<file path="config.mk">
export PLATFORM = asap7
export DESIGN_NAME = pipeline_stall_ctrl
export DESIGN_NICKNAME = d
export VERILOG_FILES = /design/src/rtl/pipeline_stall_ctrl_pkg.sv /design/src/rtl/pipe_perf_counter.sv /design/src/rtl/pipeline_stall_ctrl.sv
export SDC_FILE = /design/constraint.sdc
export NUM_CORES = 1
export LEC_CHECK = 0
export BUFFER_PORTS_ARGS = -buffer_cell BUFx2_ASAP7_75t_R
export CAP_MARGIN = 0
export CORE_MARGIN = 1.5
export CORE_UTILIZATION = 38
export CORNER = TC
export CTS_BUF_LIST = BUFx16f_ASAP7_75t_R
export DETAILED_ROUTE_END_ITERATION = 10
export PLACE_DENSITY = 0.82
export REMOVE_ABC_BUFFERS = 1
export SLEW_MARGIN = 20
export SYNTH_ARGS = -nofsm -noshare
export SYNTH_HDL_FRONTEND = slang
export SYNTH_HIERARCHICAL = 1
export SYNTH_MINIMUM_KEEP_SIZE = 0
export SYNTH_SLANG_ARGS = --single-unit
</file>
<file path="constraint.sdc">
# times in ps, capacitances in fF
create_clock -name i_clock -period 260 [get_ports i_clock]
set_input_delay 26 -clock i_clock [delete_from_list [all_inputs] [get_ports i_clock]]
set_output_delay 26 -clock i_clock [all_outputs]
set_load 2 [all_outputs]
</file>
<file path="src/rtl/pipeline_stall_ctrl_pkg.sv">
// Shared run-control definitions for the pipeline stall controller.
// State encodings are visible to the debug unit through o_state.
package pipe_ctrl_pkg;

  typedef enum logic [2:0] {
    ST_IDLE   = 3'd0,
    ST_RUN    = 3'd1,
    ST_STEP   = 3'd2,
    ST_DRAIN  = 3'd3,
    ST_HALTED = 3'd4
  } state_e;

  // ID->EX->MEM->WB plus one spare cycle so HALT retires before the stop
  localparam int DRAIN_CYCLES_DEF = 4;

endpackage

</file>
<file path="src/rtl/pipe_perf_counter.sv">
// Free-running wrap-around event counter with enable and synchronous clear.
module pipe_perf_counter #(
  parameter int NB_CNT = 32
) (
  input  logic              i_clock,
  input  logic              i_reset_n,
  input  logic              i_clear,
  input  logic              i_enable,
  output logic [NB_CNT-1:0] o_count
);

  always_ff @(posedge i_clock or negedge i_reset_n) begin
    if (!i_reset_n) begin
      o_count <= '0;
    end else if (i_clear) begin
      o_count <= '0;
    end else if (i_enable) begin
      o_count <= o_count + NB_CNT'(1);
    end
  end

endmodule

</file>
<file path="src/rtl/pipeline_stall_ctrl.sv">
// Run-control FSM and per-stage enable/flush/bubble strobes for the 5-stage pipeline.
// Define PIPE_PERF_CNT_EN to build the stall/flush/cycle performance counters.
module pipeline_stall_ctrl
  import pipe_ctrl_pkg::*;
#(
  parameter int NB_CNT       = 32,
  parameter int DRAIN_CYCLES = DRAIN_CYCLES_DEF,
  parameter int NB_DRAIN     = 3
) (
  input  logic              i_clock,
  input  logic              i_reset_n,
  input  logic              i_risk_detected,
  input  logic              i_if_flush,
  input  logic              i_halt_decoded,
  input  logic              i_dbg_run,
  input  logic              i_dbg_step,
  input  logic              i_dbg_pause,
  input  logic              i_dbg_clear,
  output logic              o_pipe_enable,
  output logic              o_pc_write,
  output logic              o_if_id_write,
  output logic              o_if_id_flush,
  output logic              o_id_ex_bubble,
  output logic              o_halted,
  output logic [2:0]        o_state,
  output logic [NB_CNT-1:0] o_stall_count,
  output logic [NB_CNT-1:0] o_flush_count,
  output logic [NB_CNT-1:0] o_cycle_count
);

  localparam logic [NB_DRAIN-1:0] DRAIN_LOAD = NB_DRAIN'(DRAIN_CYCLES - 1);

  state_e              state;
  logic [NB_DRAIN-1:0] drain_cnt;

  always_ff @(posedge i_clock or negedge i_reset_n) begin
    if (!i_reset_n) begin
      state     <= ST_IDLE;
      drain_cnt <= '0;
    end else begin
      case (state)
        ST_IDLE: begin
          if (i_dbg_run) begin
            state <= ST_RUN;
          end else if (i_dbg_step) begin
            state <= ST_STEP;
          end
        end
        ST_RUN: begin
          if (i_halt_decoded) begin
            state     <= ST_DRAIN;
            drain_cnt <= DRAIN_LOAD;
          end else if (i_dbg_pause) begin
            state <= ST_IDLE;
          end
        end
        ST_STEP: begin
          if (i_halt_decoded) begin
            state     <= ST_DRAIN;
            drain_cnt <= DRAIN_LOAD;
          end else begin
            state <= ST_IDLE;
          end
        end
        ST_DRAIN: begin
          if (drain_cnt == '0) begin
            state <= ST_HALTED;
          end else begin
            drain_cnt <= drain_cnt - NB_DRAIN'(1);
          end
        end
        ST_HALTED: begin
          if (i_dbg_clear) begin
            state <= ST_IDLE;
          end
        end
        default: state <= ST_IDLE;
      endcase
    end
  end

  // Strobes are Mealy so they line up with the hazard unit's outputs in the same cycle
  always_comb begin
    o_pipe_enable  = 1'b0;
    o_pc_write     = 1'b0;
    o_if_id_write  = 1'b0;
    o_if_id_flush  = 1'b0;
    o_id_ex_bubble = 1'b0;
    case (state)
      ST_RUN, ST_STEP: begin
        o_pipe_enable  = 1'b1;
        o_pc_write     = ~i_risk_detected & ~i_halt_decoded;
        o_if_id_write  = ~i_risk_detected;
        o_id_ex_bubble = i_risk_detected;
        // a stalled branch is re-resolved next cycle with forwarded operands
        o_if_id_flush  = i_if_flush & ~i_risk_detected;
      end
      ST_DRAIN: begin
        o_pipe_enable  = 1'b1;
        o_if_id_write  = 1'b1;
        o_if_id_flush  = 1'b1;
      end
      default: ;
    endcase
  end

  assign o_halted = (state == ST_HALTED);
  assign o_state  = state;

`ifdef PIPE_PERF_CNT_EN
  logic counter_clear;
  logic flush_event;

  assign counter_clear = (state == ST_HALTED) && i_dbg_clear;
  // drain NOPs are housekeeping, not branch flushes
  assign flush_event   = o_if_id_flush && ((state == ST_RUN) || (state == ST_STEP));

  pipe_perf_counter #(.NB_CNT(NB_CNT)) u_cycle_counter (
    .i_clock   (i_clock),
    .i_reset_n (i_reset_n),
    .i_clear   (counter_clear),
    .i_enable  (o_pipe_enable),
    .o_count   (o_cycle_count)
  );

  pipe_perf_counter #(.NB_CNT(NB_CNT)) u_stall_counter (
    .i_clock   (i_clock),
    .i_reset_n (i_reset_n),
    .i_clear   (counter_clear),
    .i_enable  (o_id_ex_bubble),
    .o_count   (o_stall_count)
  );

  pipe_perf_counter #(.NB_CNT(NB_CNT)) u_flush_counter (
    .i_clock   (i_clock),
    .i_reset_n (i_reset_n),
    .i_clear   (counter_clear),
    .i_enable  (flush_event),
    .o_count   (o_flush_count)
  );
`else
  assign o_cycle_count = '0;
  assign o_stall_count = '0;
  assign o_flush_count = '0;
`endif

endmodule

</file>
* Yosys cells after proc, flatten, opt, wreduce, memory -nomap -nowiden *
Index checks and enable logic that the tools add are counted.

word-level totals
  register bits = 6
  latch bits = 0
  bits in writable memories = 0
  memory bits (read-only) = 0
  output and inout bits = 105
  word-level logic and storage cells = 40
  memories = 0

operators by class
  add/sub/neg operators = 1
  multipliers = 0
  div/mod/pow operators = 0
  magnitude comparators = 0
  equal/unequal tests = 10
  shift-type cells = 0
  muxes and demuxes = 16
  bitwise gates (word level) = 4
  reductions and logical operators = 7

operators by type and width
  kind                                                                   count
  3-bit 2-to-1 mux                                                       8
  3-bit case mux with 5 select lines                                     1
  3-bit by 2-bit equality test with 1-bit output, second input constant  2
  3-bit zero test                                                        2
  2-bit != test, second input constant                                   3
  3-bit != test, second input constant                                   2
  3-bit case mux with 2 select lines                                     1
  1-bit case mux with 2 select lines                                     2
  4-bit AND reduction                                                    1
  3-bit by 1-bit equality test with 1-bit output, second input constant  1
  3-bit equality test, second input constant                             1
  1-bit 2-to-1 mux                                                       3
  3-bit AND reduction                                                    1
  3-bit OR reduction                                                     1
  3-bit by 1-bit subtractor with 3-bit output, second input constant     1
  1-bit bitwise AND                                                      2
  2-bit 2-to-1 mux                                                       1
  2-bit by 1-bit != test with 1-bit output, second input constant        1
  1-bit NOT                                                              2
  2-bit nonzero test                                                     1
  2-bit OR reduction                                                     1

* Depth between registers and ports, before layout *
Gate-level depths: netlist of run 1.

  depth after elaboration = 4
  mapped depth = 6
  gate-level depth less buffers = 5

* Worst setup path after synthesis of run 1 *
No wires, ideal clock.

  path kind = reg2reg
  start point = register state[1], in the netlist o_state[1]
  end point = register drain_cnt[1]
  library setup time = 18.8 ps
  data arrival time = 194.0 ps
  setup slack = 47.2 ps
  cell stages (with the launch flop) = 7
  cell sequence = DFFASRHQNx1 -> BUFx12f -> NOR2x2 -> AND3x4 -> AO21x1 -> OA21x2 -> OA21x2

on the way
  longest elaborated chain between the ends = 4
  elaborated cells between the ends (all ways) = 9

ends and longest elaborated chain
  item                                                                                                                     line                       source
  start, declared                                                                                                          pipeline_stall_ctrl.sv:33  state_e state;
  start signal, assigned                                                                                                   pipeline_stall_ctrl.sv:38  state <= ST_IDLE;
  start signal, assigned                                                                                                   pipeline_stall_ctrl.sv:44  state <= ST_RUN;
  start signal, assigned                                                                                                   pipeline_stall_ctrl.sv:46  state <= ST_STEP;
  3-bit by 1-bit equality test with 1-bit output / 3-bit by 2-bit equality test with 1-bit output (equally long branches)  pipeline_stall_ctrl.sv:41  case (state)
  2-bit OR reduction (no line)                                                                                             n/a
  2-bit by 1-bit != test with 1-bit output (no line) / 2-bit nonzero test (equally long branches)                          n/a
  3-bit AND reduction (no line)                                                                                            n/a
  end signal, assigned                                                                                                     pipeline_stall_ctrl.sv:69  drain_cnt <= drain_cnt - NB_DRAIN'(1);
  end, declared                                                                                                            pipeline_stall_ctrl.sv:34  logic [NB_DRAIN-1:0] drain_cnt;

Several ways; a longest one is shown, not always the timed one.
A chain may end at the register's enable or synchronous reset.

* Worst setup path after layout of run 1 *
  start point = register state[1], in the netlist o_state[1]
  end point = output o_if_id_flush

on the way
  longest elaborated chain between the ends = 3
  elaborated cells between the ends (all ways) = 5

ends and longest elaborated chain
  item                                                                                                                     line                       source
  3-bit by 1-bit equality test with 1-bit output / 3-bit by 2-bit equality test with 1-bit output (equally long branches)  pipeline_stall_ctrl.sv:89  case (state)
  2-bit OR reduction (no line)                                                                                             n/a
  1-bit case mux with 2 select lines (*)                                                                                   pipeline_stall_ctrl.sv:89
  end, declared                                                                                                            pipeline_stall_ctrl.sv:22  output logic o_if_id_flush,

Every way passes the cells marked *; elsewhere a longest branch is shown, timed or not.

==> impl_metrics.xml, run 1 <==
<?xml version="1.0" encoding="UTF-8"?>
<metrics>
  <group name="outcome">
    <metric name="run_status" unit="">finished clean</metric>
  </group>
  <group name="power">
    <metric name="max-vdd-ir-drop" unit="mV">7.03</metric>
    <metric name="clockPowerShare" unit="">0.264</metric>
    <metric name="power.leakage" unit="uW">0.00860</metric>
    <metric name="report.power.total" unit="uW">366</metric>
    <metric name="seq_power_share" unit="">0.181</metric>
    <metric name="net-switching-power" unit="uW">145</metric>
    <metric name="netSwitchingFraction" unit="">0.397</metric>
    <metric name="combPwrFrac" unit="">0.556</metric>
    <metric name="power_per_cell_area" unit="mW/mm^2">24200</metric>
    <metric name="internal_power" unit="uW">221</metric>
  </group>
  <group name="critical_path">
    <metric name="worstSetupStartpointType" unit="">flip-flop</metric>
    <metric name="timing.critical_path.to_type" unit="">primary output</metric>
    <metric name="cp_max_fo" unit="">5</metric>
    <metric name="worst-endpoint-required" unit="ps">234</metric>
    <metric name="timing.critical_path.arrival" unit="ps">225</metric>
    <metric name="worstSetupPathType" unit="">reg2out</metric>
  </group>
  <group name="drt">
    <metric name="routed-via-count" unit="">977</metric>
    <metric name="number_of_vias_per_cell_after_detailed_routing" unit="">4.36</metric>
    <metric name="drt_pass1_iterations" unit="">2</metric>
    <metric name="dr.first_iter.drc_count" unit="">25</metric>
    <metric name="route.final.wire_length" unit="um">341</metric>
    <metric name="detail_route.wl_per_cell" unit="um">1.52</metric>
    <metric name="route.detailed.drc" unit="">0</metric>
    <metric name="final_antenna_violating_net_count" unit="">0</metric>
  </group>
  <group name="floorplanning">
    <metric name="die-width" unit="um">9.14</metric>
    <metric name="chip_height" unit="um">9.14</metric>
    <metric name="floorplan.io_pins" unit="">114</metric>
    <metric name="die-area" unit="sq um">83.6</metric>
    <metric name="start_util" unit="">0.395</metric>
    <metric name="design.core.area" unit="sq um">36.2</metric>
    <metric name="floorplan.rows" unit="">22</metric>
  </group>
  <group name="synth">
    <metric name="synth.yosys.seq_area_share" unit="">0.159</metric>
    <metric name="netlist_top_cells_area" unit="">BUFx2 (49%), DFFASRHQNx1 (16%), OA21x2 (3.6%)</metric>
    <metric name="synth.top_cells.by_count" unit="">BUFx2 (97), INVx1 (9), DFFASRHQNx1 (6), AO21x1 (5), OA21x2 (5)</metric>
    <metric name="synthDominantAreaCellType" unit="">BUFx2</metric>
    <metric name="ys.warnings.count" unit="">32</metric>
    <metric name="post-synth-top-count-cell" unit="">BUFx2</metric>
    <metric name="synth_flop_cell" unit="">DFFASRHQNx1</metric>
    <metric name="yosys.area.top_type_share" unit="">0.493</metric>
    <metric name="synth_cells" unit="">154</metric>
    <metric name="post_synth.cell_area_avg" unit="sq um">0.0931</metric>
    <metric name="ys_seq_elements" unit="">6</metric>
    <metric name="synthesis.area" unit="sq um">14.3</metric>
    <metric name="synth-async-reset-ratio" unit="">1.00</metric>
    <metric name="synth.lib_cells_used.distinct" unit="">26</metric>
  </group>
  <group name="sta">
    <metric name="period_minus_slack" unit="ps">251</metric>
    <metric name="grt_setup_unrepaired" unit="">false</metric>
    <metric name="fin_clk_skew" unit="ps">1.16</metric>
    <metric name="achievable-frequency" unit="GHz">3.98</metric>
    <metric name="report.final.hold_viol_count" unit="">0</metric>
    <metric name="worst-slew-pin-transition" unit="ps">83.2</metric>
    <metric name="slew_hr" unit="">0.740</metric>
    <metric name="slew_viol_final" unit="">0</metric>
    <metric name="finalCritPeriodShare" unit="">0.967</metric>
    <metric name="report.final.setup_viol" unit="">0</metric>
    <metric name="timing.setup.tns" unit="ps">0</metric>
  </group>
  <group name="cts">
    <metric name="cts_htree_levels" unit="">1</metric>
    <metric name="cts-buffers-inserted" unit="">3</metric>
    <metric name="ctsRootBufferMaster" unit="">BUFx16f</metric>
    <metric name="cts_resized" unit="">0</metric>
    <metric name="clk_latency" unit="ps">34</metric>
    <metric name="tritoncts_num_sinks" unit="">6</metric>
    <metric name="cts.clk_slew.worst_paths" unit="ps">7</metric>
    <metric name="tritoncts" unit="">done</metric>
    <metric name="cts.path.max_buffers" unit="">2</metric>
  </group>
  <group name="global_route">
    <metric name="grt_util_all_layers" unit="">0.0496</metric>
    <metric name="grt_max_degree" unit="">10</metric>
    <metric name="grt-ovfl-total" unit="">0</metric>
    <metric name="grt_first_pass_wirelength" unit="um">518</metric>
    <metric name="first_global_vias" unit="">935</metric>
  </group>
  <group name="finish">
    <metric name="areaGrowthSynthToFinish" unit="%">5.60</metric>
    <metric name="multi_input_area" unit="sq um">3.98</metric>
    <metric name="antenna-diode-count" unit="">0</metric>
    <metric name="layout-drive-gt1-share" unit="">0.206</metric>
    <metric name="regArea" unit="sq um">2.27</metric>
    <metric name="n_fill_cell" unit="">214</metric>
    <metric name="finish.net_count" unit="">191</metric>
  </group>
  <group name="placement">
    <metric name="port_buffers" unit="">17</metric>
    <metric name="gp_routability_congestion" unit="">0.503</metric>
    <metric name="hpwl" unit="um">313</metric>
  </group>
  <group name="hold_path">
    <metric name="min_delay_worst_type" unit="">in2async</metric>
  </group>
  <group name="job">
    <metric name="max_cap_viol_count" unit="">0</metric>
  </group>
</metrics>
[worst max-delay path, stage by stage (launching register included)]
cell	delay, ps
DFFASRHQNx1	81
NAND2x1	23
NAND2x1	15
INVx1	16
AO32x1	33
BUFx2	22
[path summary, 6_finish.rpt]
kind,start,end,slack (ps),cells after the start
setup / recovery,o_state[1],o_if_id_flush,9,5
hold / removal,i_reset_n,o_state[2],4,2
setup reg to reg,o_state[1],o_state[0],32,6
hold reg to reg,drain_cnt[2],drain_cnt[2],63,1
max in group asynchronous,i_reset_n,drain_cnt[1],243,2
min in group i_clock,i_dbg_clear,o_state[2],20,3
[through the flow]
step / instance area, sq um / util / hold WS (ps) / instances / setup WS [ps]
2_1_floorplan: 11.2 / - / 4.84 / 155 / 24.2
3_3_place_gp: 14.0 / 0.387 / 24.5 / 219 / 31.6
3_5_place_dp: 14.0 / 0.387 / 24.6 / 219 / 31.7
4_1_cts: 15.0 / 0.415 / 3.60 / 223 / 1.70
5_1_grt: 15.1 / 0.418 / 5.60 / 224 / 0.485
6_report: 15.1 / 0.418 / 3.93 / 224 / 8.52
[placed cells by master (no fill, tap or decap), types with 3 or more instances in the layout]
cell type    instances
NAND2x1              3
BUFx2               18
TIELOx1             96
OR3x1                3
BUFx3                4
BUFx16f              3
TIEHIx1              6
AND3x1               4
INVx1                9
OA21x2               5
DFFASRHQNx1          6
AO21x1               5
[registers in the layout, summed over array words and instances, names as in the netlist]
| register | cells |
|---|---|
| o_state | 3 |
| drain_cnt | 3 |
[per-layer routing]
layer,routed length (um),vias to the layer above,track usage,share of wire
M2,95,424,0.0804,0.28
M3,129,146,0.0768,0.38
M6,0,0,0,0
M7,0,-,0,0
M1,-,337,-,-
M5,54,0,0.0434,0.16
M4,61,70,0.0509,0.18
[kinds of logic after synthesis]
logic type,count (synthesis),synth area share
compound gates,14,0.101
xor+xnor,1,0.0122
buf+inv,109,0.557
flops,6,0.159
other cells,2,0.00610
simple gates,22,0.165
[cell type report]
class                      count  share of cell area
multi-input combinational     37               0.263
sequential                     6               0.150
tie                          102               0.295
tap                           44              0.0848
timing repair buffer          22               0.110
clock buffer                   3              0.0636
inverter                      10              0.0337
[power by group through the flow]
stage          registers, uW  logic [uW]  clock network (uW)
6_report                66.0         203                96.4
5_1_grt                 67.5         213                98.1
4_1_cts                 67.9         197                97.2
3_5_place_dp            68.2         196                   0
3_3_place_gp            67.6         196                   0
2_1_floorplan           71.5         143                   0
[repair_timing]
| action | CTS | global route |
|---|---|---|
| hold buffers | 1 | 0 |
| hold endpoints to repair | 6 | 0 |
| endpoints found under the setup margin | 0 | 1 |
| setup buffers | 0 | 1 |
No activity file was read; power rests on OpenSTA's default activity.
==> run 2: changes to the inputs <==
==> constraint.sdc (replaced) <==
# times in ps, capacitances in fF
create_clock -name i_clock -period 250 [get_ports i_clock]
set_input_delay 25 -clock i_clock [delete_from_list [all_inputs] [get_ports i_clock]]
set_output_delay 25 -clock i_clock [all_outputs]
set_load 2 [all_outputs]
==> run 2 against run 1 <==
Against the previous run: core utilization is 0.97 points higher; sequential power decreased by 8.2%; sequential cell count unchanged; clock power up 4%; critical path type unchanged; largest power group unchanged.
==> impl_metrics.xml, run 2 (same netlist as run 1, synthesis figures left out) <==
<?xml version="1.0" encoding="UTF-8"?>
<metrics>
  <group name="floorplanning">
    <metric name="die-width" unit="um">9.14</metric>
    <metric name="die-area" unit="sq um">83.6</metric>
    <metric name="chip_height" unit="um">9.14</metric>
    <metric name="design.core.area" unit="sq um">36.2</metric>
    <metric name="floorplan.io_pins" unit="">114</metric>
    <metric name="start_util" unit="">0.395</metric>
    <metric name="floorplan.rows" unit="">22</metric>
  </group>
  <group name="finish">
    <metric name="most_frequent_standard_cell_in_the_layout_excluding_fill_and_tap_cells" unit="">TIELOx1</metric>
    <metric name="layout-drive-gt1-share" unit="">0.223</metric>
    <metric name="finish.net_count" unit="">195</metric>
    <metric name="mostFrequentLayoutCells" unit="">TIELOx1 (96), BUFx2 (18), INVx1 (9)</metric>
    <metric name="antenna-diode-count" unit="">0</metric>
    <metric name="areaGrowthSynthToFinish" unit="%">8.04</metric>
    <metric name="n_fill_cell" unit="">206</metric>
    <metric name="finish.instance_area" unit="sq um">15.5</metric>
  </group>
  <group name="placement">
    <metric name="hpwl" unit="um">311</metric>
    <metric name="placement.cell_area" unit="sq um">14.0</metric>
    <metric name="place_worst_setup_slack" unit="ps">24.4</metric>
    <metric name="port_buffers" unit="">17</metric>
    <metric name="gp_routability_congestion" unit="">0.511</metric>
  </group>
  <group name="critical_path">
    <metric name="cp_launch_point" unit="">o_state[0]</metric>
    <metric name="worst-r2r-setup-slack" unit="ps">17</metric>
    <metric name="critical_path.reg2reg.startpoint" unit="">o_state[1]</metric>
    <metric name="worst-endpoint-required" unit="ps">225</metric>
    <metric name="crit_path_cell_trace" unit="">BUFx3, NOR2x2, AND2x2, AO21x1, BUFx2</metric>
    <metric name="timing.critical_path.max_delay_family" unit="">flip-flops</metric>
    <metric name="worstSetupPathType" unit="">reg2out</metric>
    <metric name="timing.rr.end" unit="">o_state[0]</metric>
    <metric name="cp_max_fo" unit="">4</metric>
    <metric name="timing.critical_path.buf_inv" unit="">2</metric>
    <metric name="cp-endpoint" unit="">o_if_id_write</metric>
    <metric name="timing.critical_path.to_type" unit="">primary output</metric>
    <metric name="worstSetupStartpointType" unit="">flip-flop</metric>
    <metric name="timing.critical_path.arrival" unit="ps">217</metric>
    <metric name="cpPeakStageDelay" unit="ps">71</metric>
    <metric name="critPathSlowestCell" unit="">DFFASRHQNx1</metric>
    <metric name="r2r.worst_path.cells" unit="">7</metric>
    <metric name="worst-path-stages" unit="">5</metric>
  </group>
  <group name="sta">
    <metric name="grt_setup_unrepaired" unit="">false</metric>
    <metric name="slew_viol_final" unit="">0</metric>
    <metric name="report.final.hold_viol_count" unit="">0</metric>
    <metric name="finalCritPeriodShare" unit="">0.969</metric>
    <metric name="achievable-frequency" unit="GHz">4.13</metric>
    <metric name="fin_clk_skew" unit="ps">1.10</metric>
    <metric name="slew_hr" unit="">0.839</metric>
    <metric name="period_minus_slack" unit="ps">242</metric>
    <metric name="timing.setup.tns" unit="ps">0</metric>
    <metric name="worst-slew-pin-transition" unit="ps">51.6</metric>
    <metric name="report.final.setup_viol" unit="">0</metric>
    <metric name="setup_slack" unit="ps">7.78</metric>
  </group>
  <group name="cts">
    <metric name="tritoncts_num_sinks" unit="">6</metric>
    <metric name="cts-buffers-inserted" unit="">3</metric>
    <metric name="cts.clk_slew.worst_paths" unit="ps">7</metric>
    <metric name="ctsRootBufferMaster" unit="">BUFx16f</metric>
    <metric name="cts_htree_levels" unit="">1</metric>
    <metric name="tritoncts" unit="">done</metric>
    <metric name="clk_latency" unit="ps">35</metric>
    <metric name="cts.path.max_buffers" unit="">2</metric>
  </group>
  <group name="outcome">
    <metric name="run_status" unit="">finished clean</metric>
  </group>
  <group name="drt">
    <metric name="route.detailed.drc" unit="">0</metric>
    <metric name="drt_pass1_iterations" unit="">2</metric>
    <metric name="number_of_vias_per_cell_after_detailed_routing" unit="">4.22</metric>
    <metric name="dr.first_iter.drc_count" unit="">5</metric>
    <metric name="route.final.wire_length" unit="um">338</metric>
    <metric name="detail_route.wl_per_cell" unit="um">1.48</metric>
    <metric name="final_antenna_violating_net_count" unit="">0</metric>
    <metric name="routed-via-count" unit="">962</metric>
  </group>
  <group name="global_route">
    <metric name="grt_util_all_layers" unit="">0.0488</metric>
    <metric name="grt_max_degree" unit="">8</metric>
    <metric name="grt_first_pass_wirelength" unit="um">507</metric>
    <metric name="grt-ovfl-total" unit="">0</metric>
    <metric name="first_global_vias" unit="">938</metric>
  </group>
  <group name="power">
    <metric name="max-vdd-ir-drop" unit="mV">8.07</metric>
    <metric name="power_per_cell_area" unit="mW/mm^2">25500</metric>
    <metric name="power.leakage" unit="uW">0.00913</metric>
  </group>
  <group name="job">
    <metric name="max_cap_viol_count" unit="">0</metric>
  </group>
  <group name="hold_path">
    <metric name="min_delay_worst_type" unit="">in2async</metric>
  </group>
</metrics>
[run 2: cell count changes in the layout (fill, tap and decap cells not counted), sizes merged]
cell	previous run	this run
BUF	25	29
[run 2: routing by layer]
layer  global-route usage  wire (um)  up-vias
M7                      0          0        -
M6                      0          0        0
M5                 0.0434         53        0
M4                 0.0538         61       74
M3                 0.0764        126      135
M2                 0.0742         96      409
M1                      -          -      344
[run 2: report_power, final]
group	internal [uW]	leakage (uW)	switching (uW)
Sequential	44.3	0.00104	16.3
Clock	82.5	0.00153	17.9
Combinational	114	0.00656	120
Total	241	0.00913	155
[run 2: timing repair]
| action | 4_1_cts | 5_1_grt |
|---|---|---|
| resized for setup | 0 | 0 |
| endpoints found under the hold margin | 6 | 0 |
| pin swaps | 0 | 1 |
| setup buffers | 4 | 1 |
| gates cloned | 0 | 0 |
| endpoints found under the setup margin | 2 | 1 |
| hold buffers | 1 | 0 |
[run 2: area by class of cell]
class                   instances  area (sq um)  share of cell area
tie cells                     102          4.46               0.288
multi-input cells              37          3.98               0.257
flip-flops and latches          6          2.27               0.147
repair buffers                 26          2.01               0.130
well taps                      44          1.28              0.0829
clock buffers                   3         0.962              0.0621
inverters                      10         0.510              0.0330
[run 2: how the worst min path moves through the flow]
stage	endpoint	startpoint	slack, ps
final	o_state[2]	i_reset_n	2
after global routing	o_state[2]	i_reset_n	3
after CTS	o_state[2]	i_reset_n	2
after detailed placement	drain_cnt[1]	i_reset_n	23
after global placement	drain_cnt[0]	i_reset_n	23
after floorplan	drain_cnt[0]	i_reset_n	4
[run 2: stage by stage]
step	cells	hold WS, ps	power, uW	utilization
CTS	227	2.27	390	0.425
global placement	219	23.1	273	0.387
floorplan	155	3.84	223	-
detailed placement	219	23.4	274	0.387
global route	228	3.18	409	0.427
finish	228	2.24	395	0.427
==> run 3: changes to the inputs <==
--- a/config.mk
+++ b/config.mk
@@ -5,14 +5,14 @@
 export SDC_FILE = /design/constraint.sdc
 export NUM_CORES = 1
 export LEC_CHECK = 0
-export BUFFER_PORTS_ARGS = -buffer_cell BUFx2_ASAP7_75t_R
+export BUFFER_PORTS_ARGS = -buffer_cell BUFx4_ASAP7_75t_R
 export CAP_MARGIN = 0
 export CORE_MARGIN = 1.5
-export CORE_UTILIZATION = 38
+export CORE_UTILIZATION = 34
 export CORNER = TC
 export CTS_BUF_LIST = BUFx16f_ASAP7_75t_R
 export DETAILED_ROUTE_END_ITERATION = 10
-export PLACE_DENSITY = 0.82
+export PLACE_DENSITY = 0.78
 export REMOVE_ABC_BUFFERS = 1
 export SLEW_MARGIN = 20
 export SYNTH_ARGS = -nofsm -noshare
==> constraint.sdc (replaced) <==
# times in ps, capacitances in fF
create_clock -name i_clock -period 210 [get_ports i_clock]
set_input_delay 21 -clock i_clock [delete_from_list [all_inputs] [get_ports i_clock]]
set_output_delay 21 -clock i_clock [all_outputs]
set_load 2 [all_outputs]
==> run 3 against run 2 <==
Against the previous run: the flow now finishes with violations (setup timing); sequential share of layout area down 1.3 points; core utilization down 0.55 points; die area up 7.8%; sequential cell count unchanged; clock skew down 0.41 ps; setup slack worse by 26 ps; worst hold slack worse by 0.97 ps; critical path type unchanged; highest routed layer unchanged.
==> impl_metrics.xml, run 3 (same netlist as run 1, synthesis figures left out) <==
<?xml version="1.0" encoding="UTF-8"?>
<metrics>
  <group name="global_route">
    <metric name="grt_max_degree" unit="">14</metric>
    <metric name="grt_util_all_layers" unit="">0.0456</metric>
    <metric name="grt-ovfl-total" unit="">0</metric>
    <metric name="grt_first_pass_wirelength" unit="um">497</metric>
    <metric name="first_global_vias" unit="">1001</metric>
  </group>
  <group name="drt">
    <metric name="final_antenna_violating_net_count" unit="">0</metric>
    <metric name="number_of_vias_per_cell_after_detailed_routing" unit="">4.25</metric>
    <metric name="route.final.wire_length" unit="um">355</metric>
    <metric name="routed-via-count" unit="">994</metric>
    <metric name="drt_pass1_iterations" unit="">3</metric>
    <metric name="route.detailed.drc" unit="">0</metric>
    <metric name="dr.first_iter.drc_count" unit="">16</metric>
    <metric name="detail_route.wl_per_cell" unit="um">1.52</metric>
  </group>
  <group name="placement">
    <metric name="placement.cell_area" unit="sq um">15.0</metric>
    <metric name="gp_routability_congestion" unit="">0.490</metric>
    <metric name="post-place-cells" unit="">225</metric>
    <metric name="hpwl" unit="um">328</metric>
    <metric name="port_buffers" unit="">17</metric>
  </group>
  <group name="power">
    <metric name="power.leakage" unit="uW">0.0117</metric>
    <metric name="power_per_cell_area" unit="mW/mm^2">32000</metric>
    <metric name="max-vdd-ir-drop" unit="mV">9.14</metric>
  </group>
  <group name="outcome">
    <metric name="run_status" unit="">complete, but fails checks</metric>
    <metric name="failed_checks" unit="">setup timing</metric>
  </group>
  <group name="finish">
    <metric name="most_frequent_standard_cell_in_the_layout_excluding_fill_and_tap_cells" unit="">TIELOx1</metric>
    <metric name="areaGrowthSynthToFinish" unit="%">18.4</metric>
    <metric name="regArea" unit="sq um">2.27</metric>
    <metric name="antenna-diode-count" unit="">0</metric>
    <metric name="finalCoreUtilization" unit="">0.422</metric>
    <metric name="mostFrequentLayoutCells" unit="">TIELOx1 (96), BUFx4 (12), INVx1 (8)</metric>
    <metric name="n_fill_cell" unit="">238</metric>
    <metric name="finish.net_count" unit="">199</metric>
    <metric name="multi_input_area" unit="sq um">4.10</metric>
    <metric name="final-instance-count-excl-fill" unit="">234</metric>
    <metric name="finish.instance_area" unit="sq um">17.0</metric>
    <metric name="layout-drive-gt1-share" unit="">0.255</metric>
  </group>
  <group name="job">
    <metric name="max_cap_viol_count" unit="">0</metric>
  </group>
  <group name="sta">
    <metric name="report.final.setup_viol" unit="">8</metric>
    <metric name="setup_slack" unit="ps">-17.9</metric>
    <metric name="fin_clk_skew" unit="ps">0.693</metric>
    <metric name="period_minus_slack" unit="ps">228</metric>
    <metric name="fin_worst_hold_slack" unit="ps">1.27</metric>
    <metric name="worst-slew-pin-transition" unit="ps">36.0</metric>
    <metric name="slew_viol_final" unit="">0</metric>
    <metric name="achievable-frequency" unit="GHz">4.39</metric>
    <metric name="timing.setup.tns" unit="ps">-60.0</metric>
    <metric name="grt_setup_unrepaired" unit="">true</metric>
    <metric name="slew_hr" unit="">0.887</metric>
    <metric name="report.final.hold_viol_count" unit="">0</metric>
    <metric name="finalCritPeriodShare" unit="">1.09</metric>
  </group>
  <group name="cts">
    <metric name="tritoncts" unit="">done</metric>
    <metric name="tritoncts_num_sinks" unit="">6</metric>
    <metric name="ctsRootBufferMaster" unit="">BUFx16f</metric>
    <metric name="cts.clk_slew.worst_paths" unit="ps">7</metric>
    <metric name="cts_htree_levels" unit="">1</metric>
    <metric name="clk_latency" unit="ps">34</metric>
    <metric name="cts.path.max_buffers" unit="">2</metric>
    <metric name="cts-buffers-inserted" unit="">3</metric>
  </group>
  <group name="critical_path">
    <metric name="cp_max_fo" unit="">4</metric>
    <metric name="worstSetupPathType" unit="">reg2out</metric>
    <metric name="critPathSlowestCell" unit="">DFFASRHQNx1</metric>
    <metric name="worstSetupStartpointType" unit="">flip-flop</metric>
    <metric name="crit_path_cell_trace" unit="">BUFx6f, XOR2x1, AND2x4, AND3x1, BUFx4f</metric>
    <metric name="r2r.worst_path.cells" unit="">7</metric>
    <metric name="timing.critical_path.arrival" unit="ps">207</metric>
    <metric name="worst-r2r-setup-slack" unit="ps">-10</metric>
    <metric name="cpPeakStageDelay" unit="ps">55</metric>
    <metric name="worst-endpoint-required" unit="ps">189</metric>
    <metric name="timing.critical_path.to_type" unit="">primary output</metric>
    <metric name="timing.rr.end" unit="">drain_cnt[1]</metric>
    <metric name="critical_path.reg2reg.startpoint" unit="">o_state[1]</metric>
  </group>
  <group name="floorplanning">
    <metric name="floorplan.rows" unit="">23</metric>
    <metric name="die-width" unit="um">9.49</metric>
    <metric name="design.core.area" unit="sq um">40.2</metric>
    <metric name="die-area" unit="sq um">90.1</metric>
    <metric name="chip_height" unit="um">9.49</metric>
    <metric name="floorplan.io_pins" unit="">114</metric>
    <metric name="start_util" unit="">0.356</metric>
  </group>
  <group name="hold_path">
    <metric name="min_delay_worst_type" unit="">in2async</metric>
  </group>
</metrics>
[run 3: cell count changes in the layout (fill, tap and decap cells not counted), sizes merged]
| cell | delta |
|---|---|
| BUF | +4 |
[run 3: final cells by class]
type / instances / area share
flip-flops and latches: 6 / 0.134
well taps: 46 / 0.0790
repair buffers: 30 / 0.195
inverters: 10 / 0.0309
tie cells: 102 / 0.263
multi-input cells: 37 / 0.241
clock buffers: 3 / 0.0567
[run 3: worst max-delay path by stage]
stage	startpoint	end	slack, ps	cells after the start
final	o_state[1]	o_pc_write	-18	5
after global routing	o_state[1]	o_pc_write	-24	5
after CTS	o_state[0]	o_if_id_flush	-29	5
after detailed placement	o_state[0]	o_state[0]	-4	5
after global placement	o_state[0]	o_state[0]	-0.3	5
after floorplan	o_state[1]	drain_cnt[1]	-26	5
[run 3: repair_timing]
item                       CTS  global route
setup buffers                4             3
pin swaps                    9             3
setup endpoints to repair   10            12
cloned                       0             0
hold endpoints to repair     6             0
gates resized for setup     11             3
hold buffers                 1             0
[run 3: critical path: cells and delay by family (launching register included)]
kind          cells  cell delay (ps)
flops             1               55
simple gates      2               48
buf+inv           2               43
xor+xnor          1               25
[run 3: routing by layer]
layer	wire, um	track usage	up-vias
M1	-	-	352
M2	76	0.0535	441
M3	147	0.0814	132
M4	77	0.0620	69
M5	53	0.0331	0
M6	0	0	0
M7	0	0	-
[run 3: per-stage QoR]
step / setup WS, ps / total power, uW
CTS: -28.9 / 525
detailed placement: -3.90 / 367
global route: -24.4 / 561
global placement: -0.340 / 366
floorplan: -25.8 / 265
finish: -17.9 / 543
[run 3: power by group]
part / leakage, uW / internal, uW / switching [uW] / total [uW]
clock: 0.00153 / 98.2 / 20.5 / 119
sequential: 0.00104 / 52.6 / 8.36 / 61.0
combinational: 0.00917 / 194 / 169 / 364
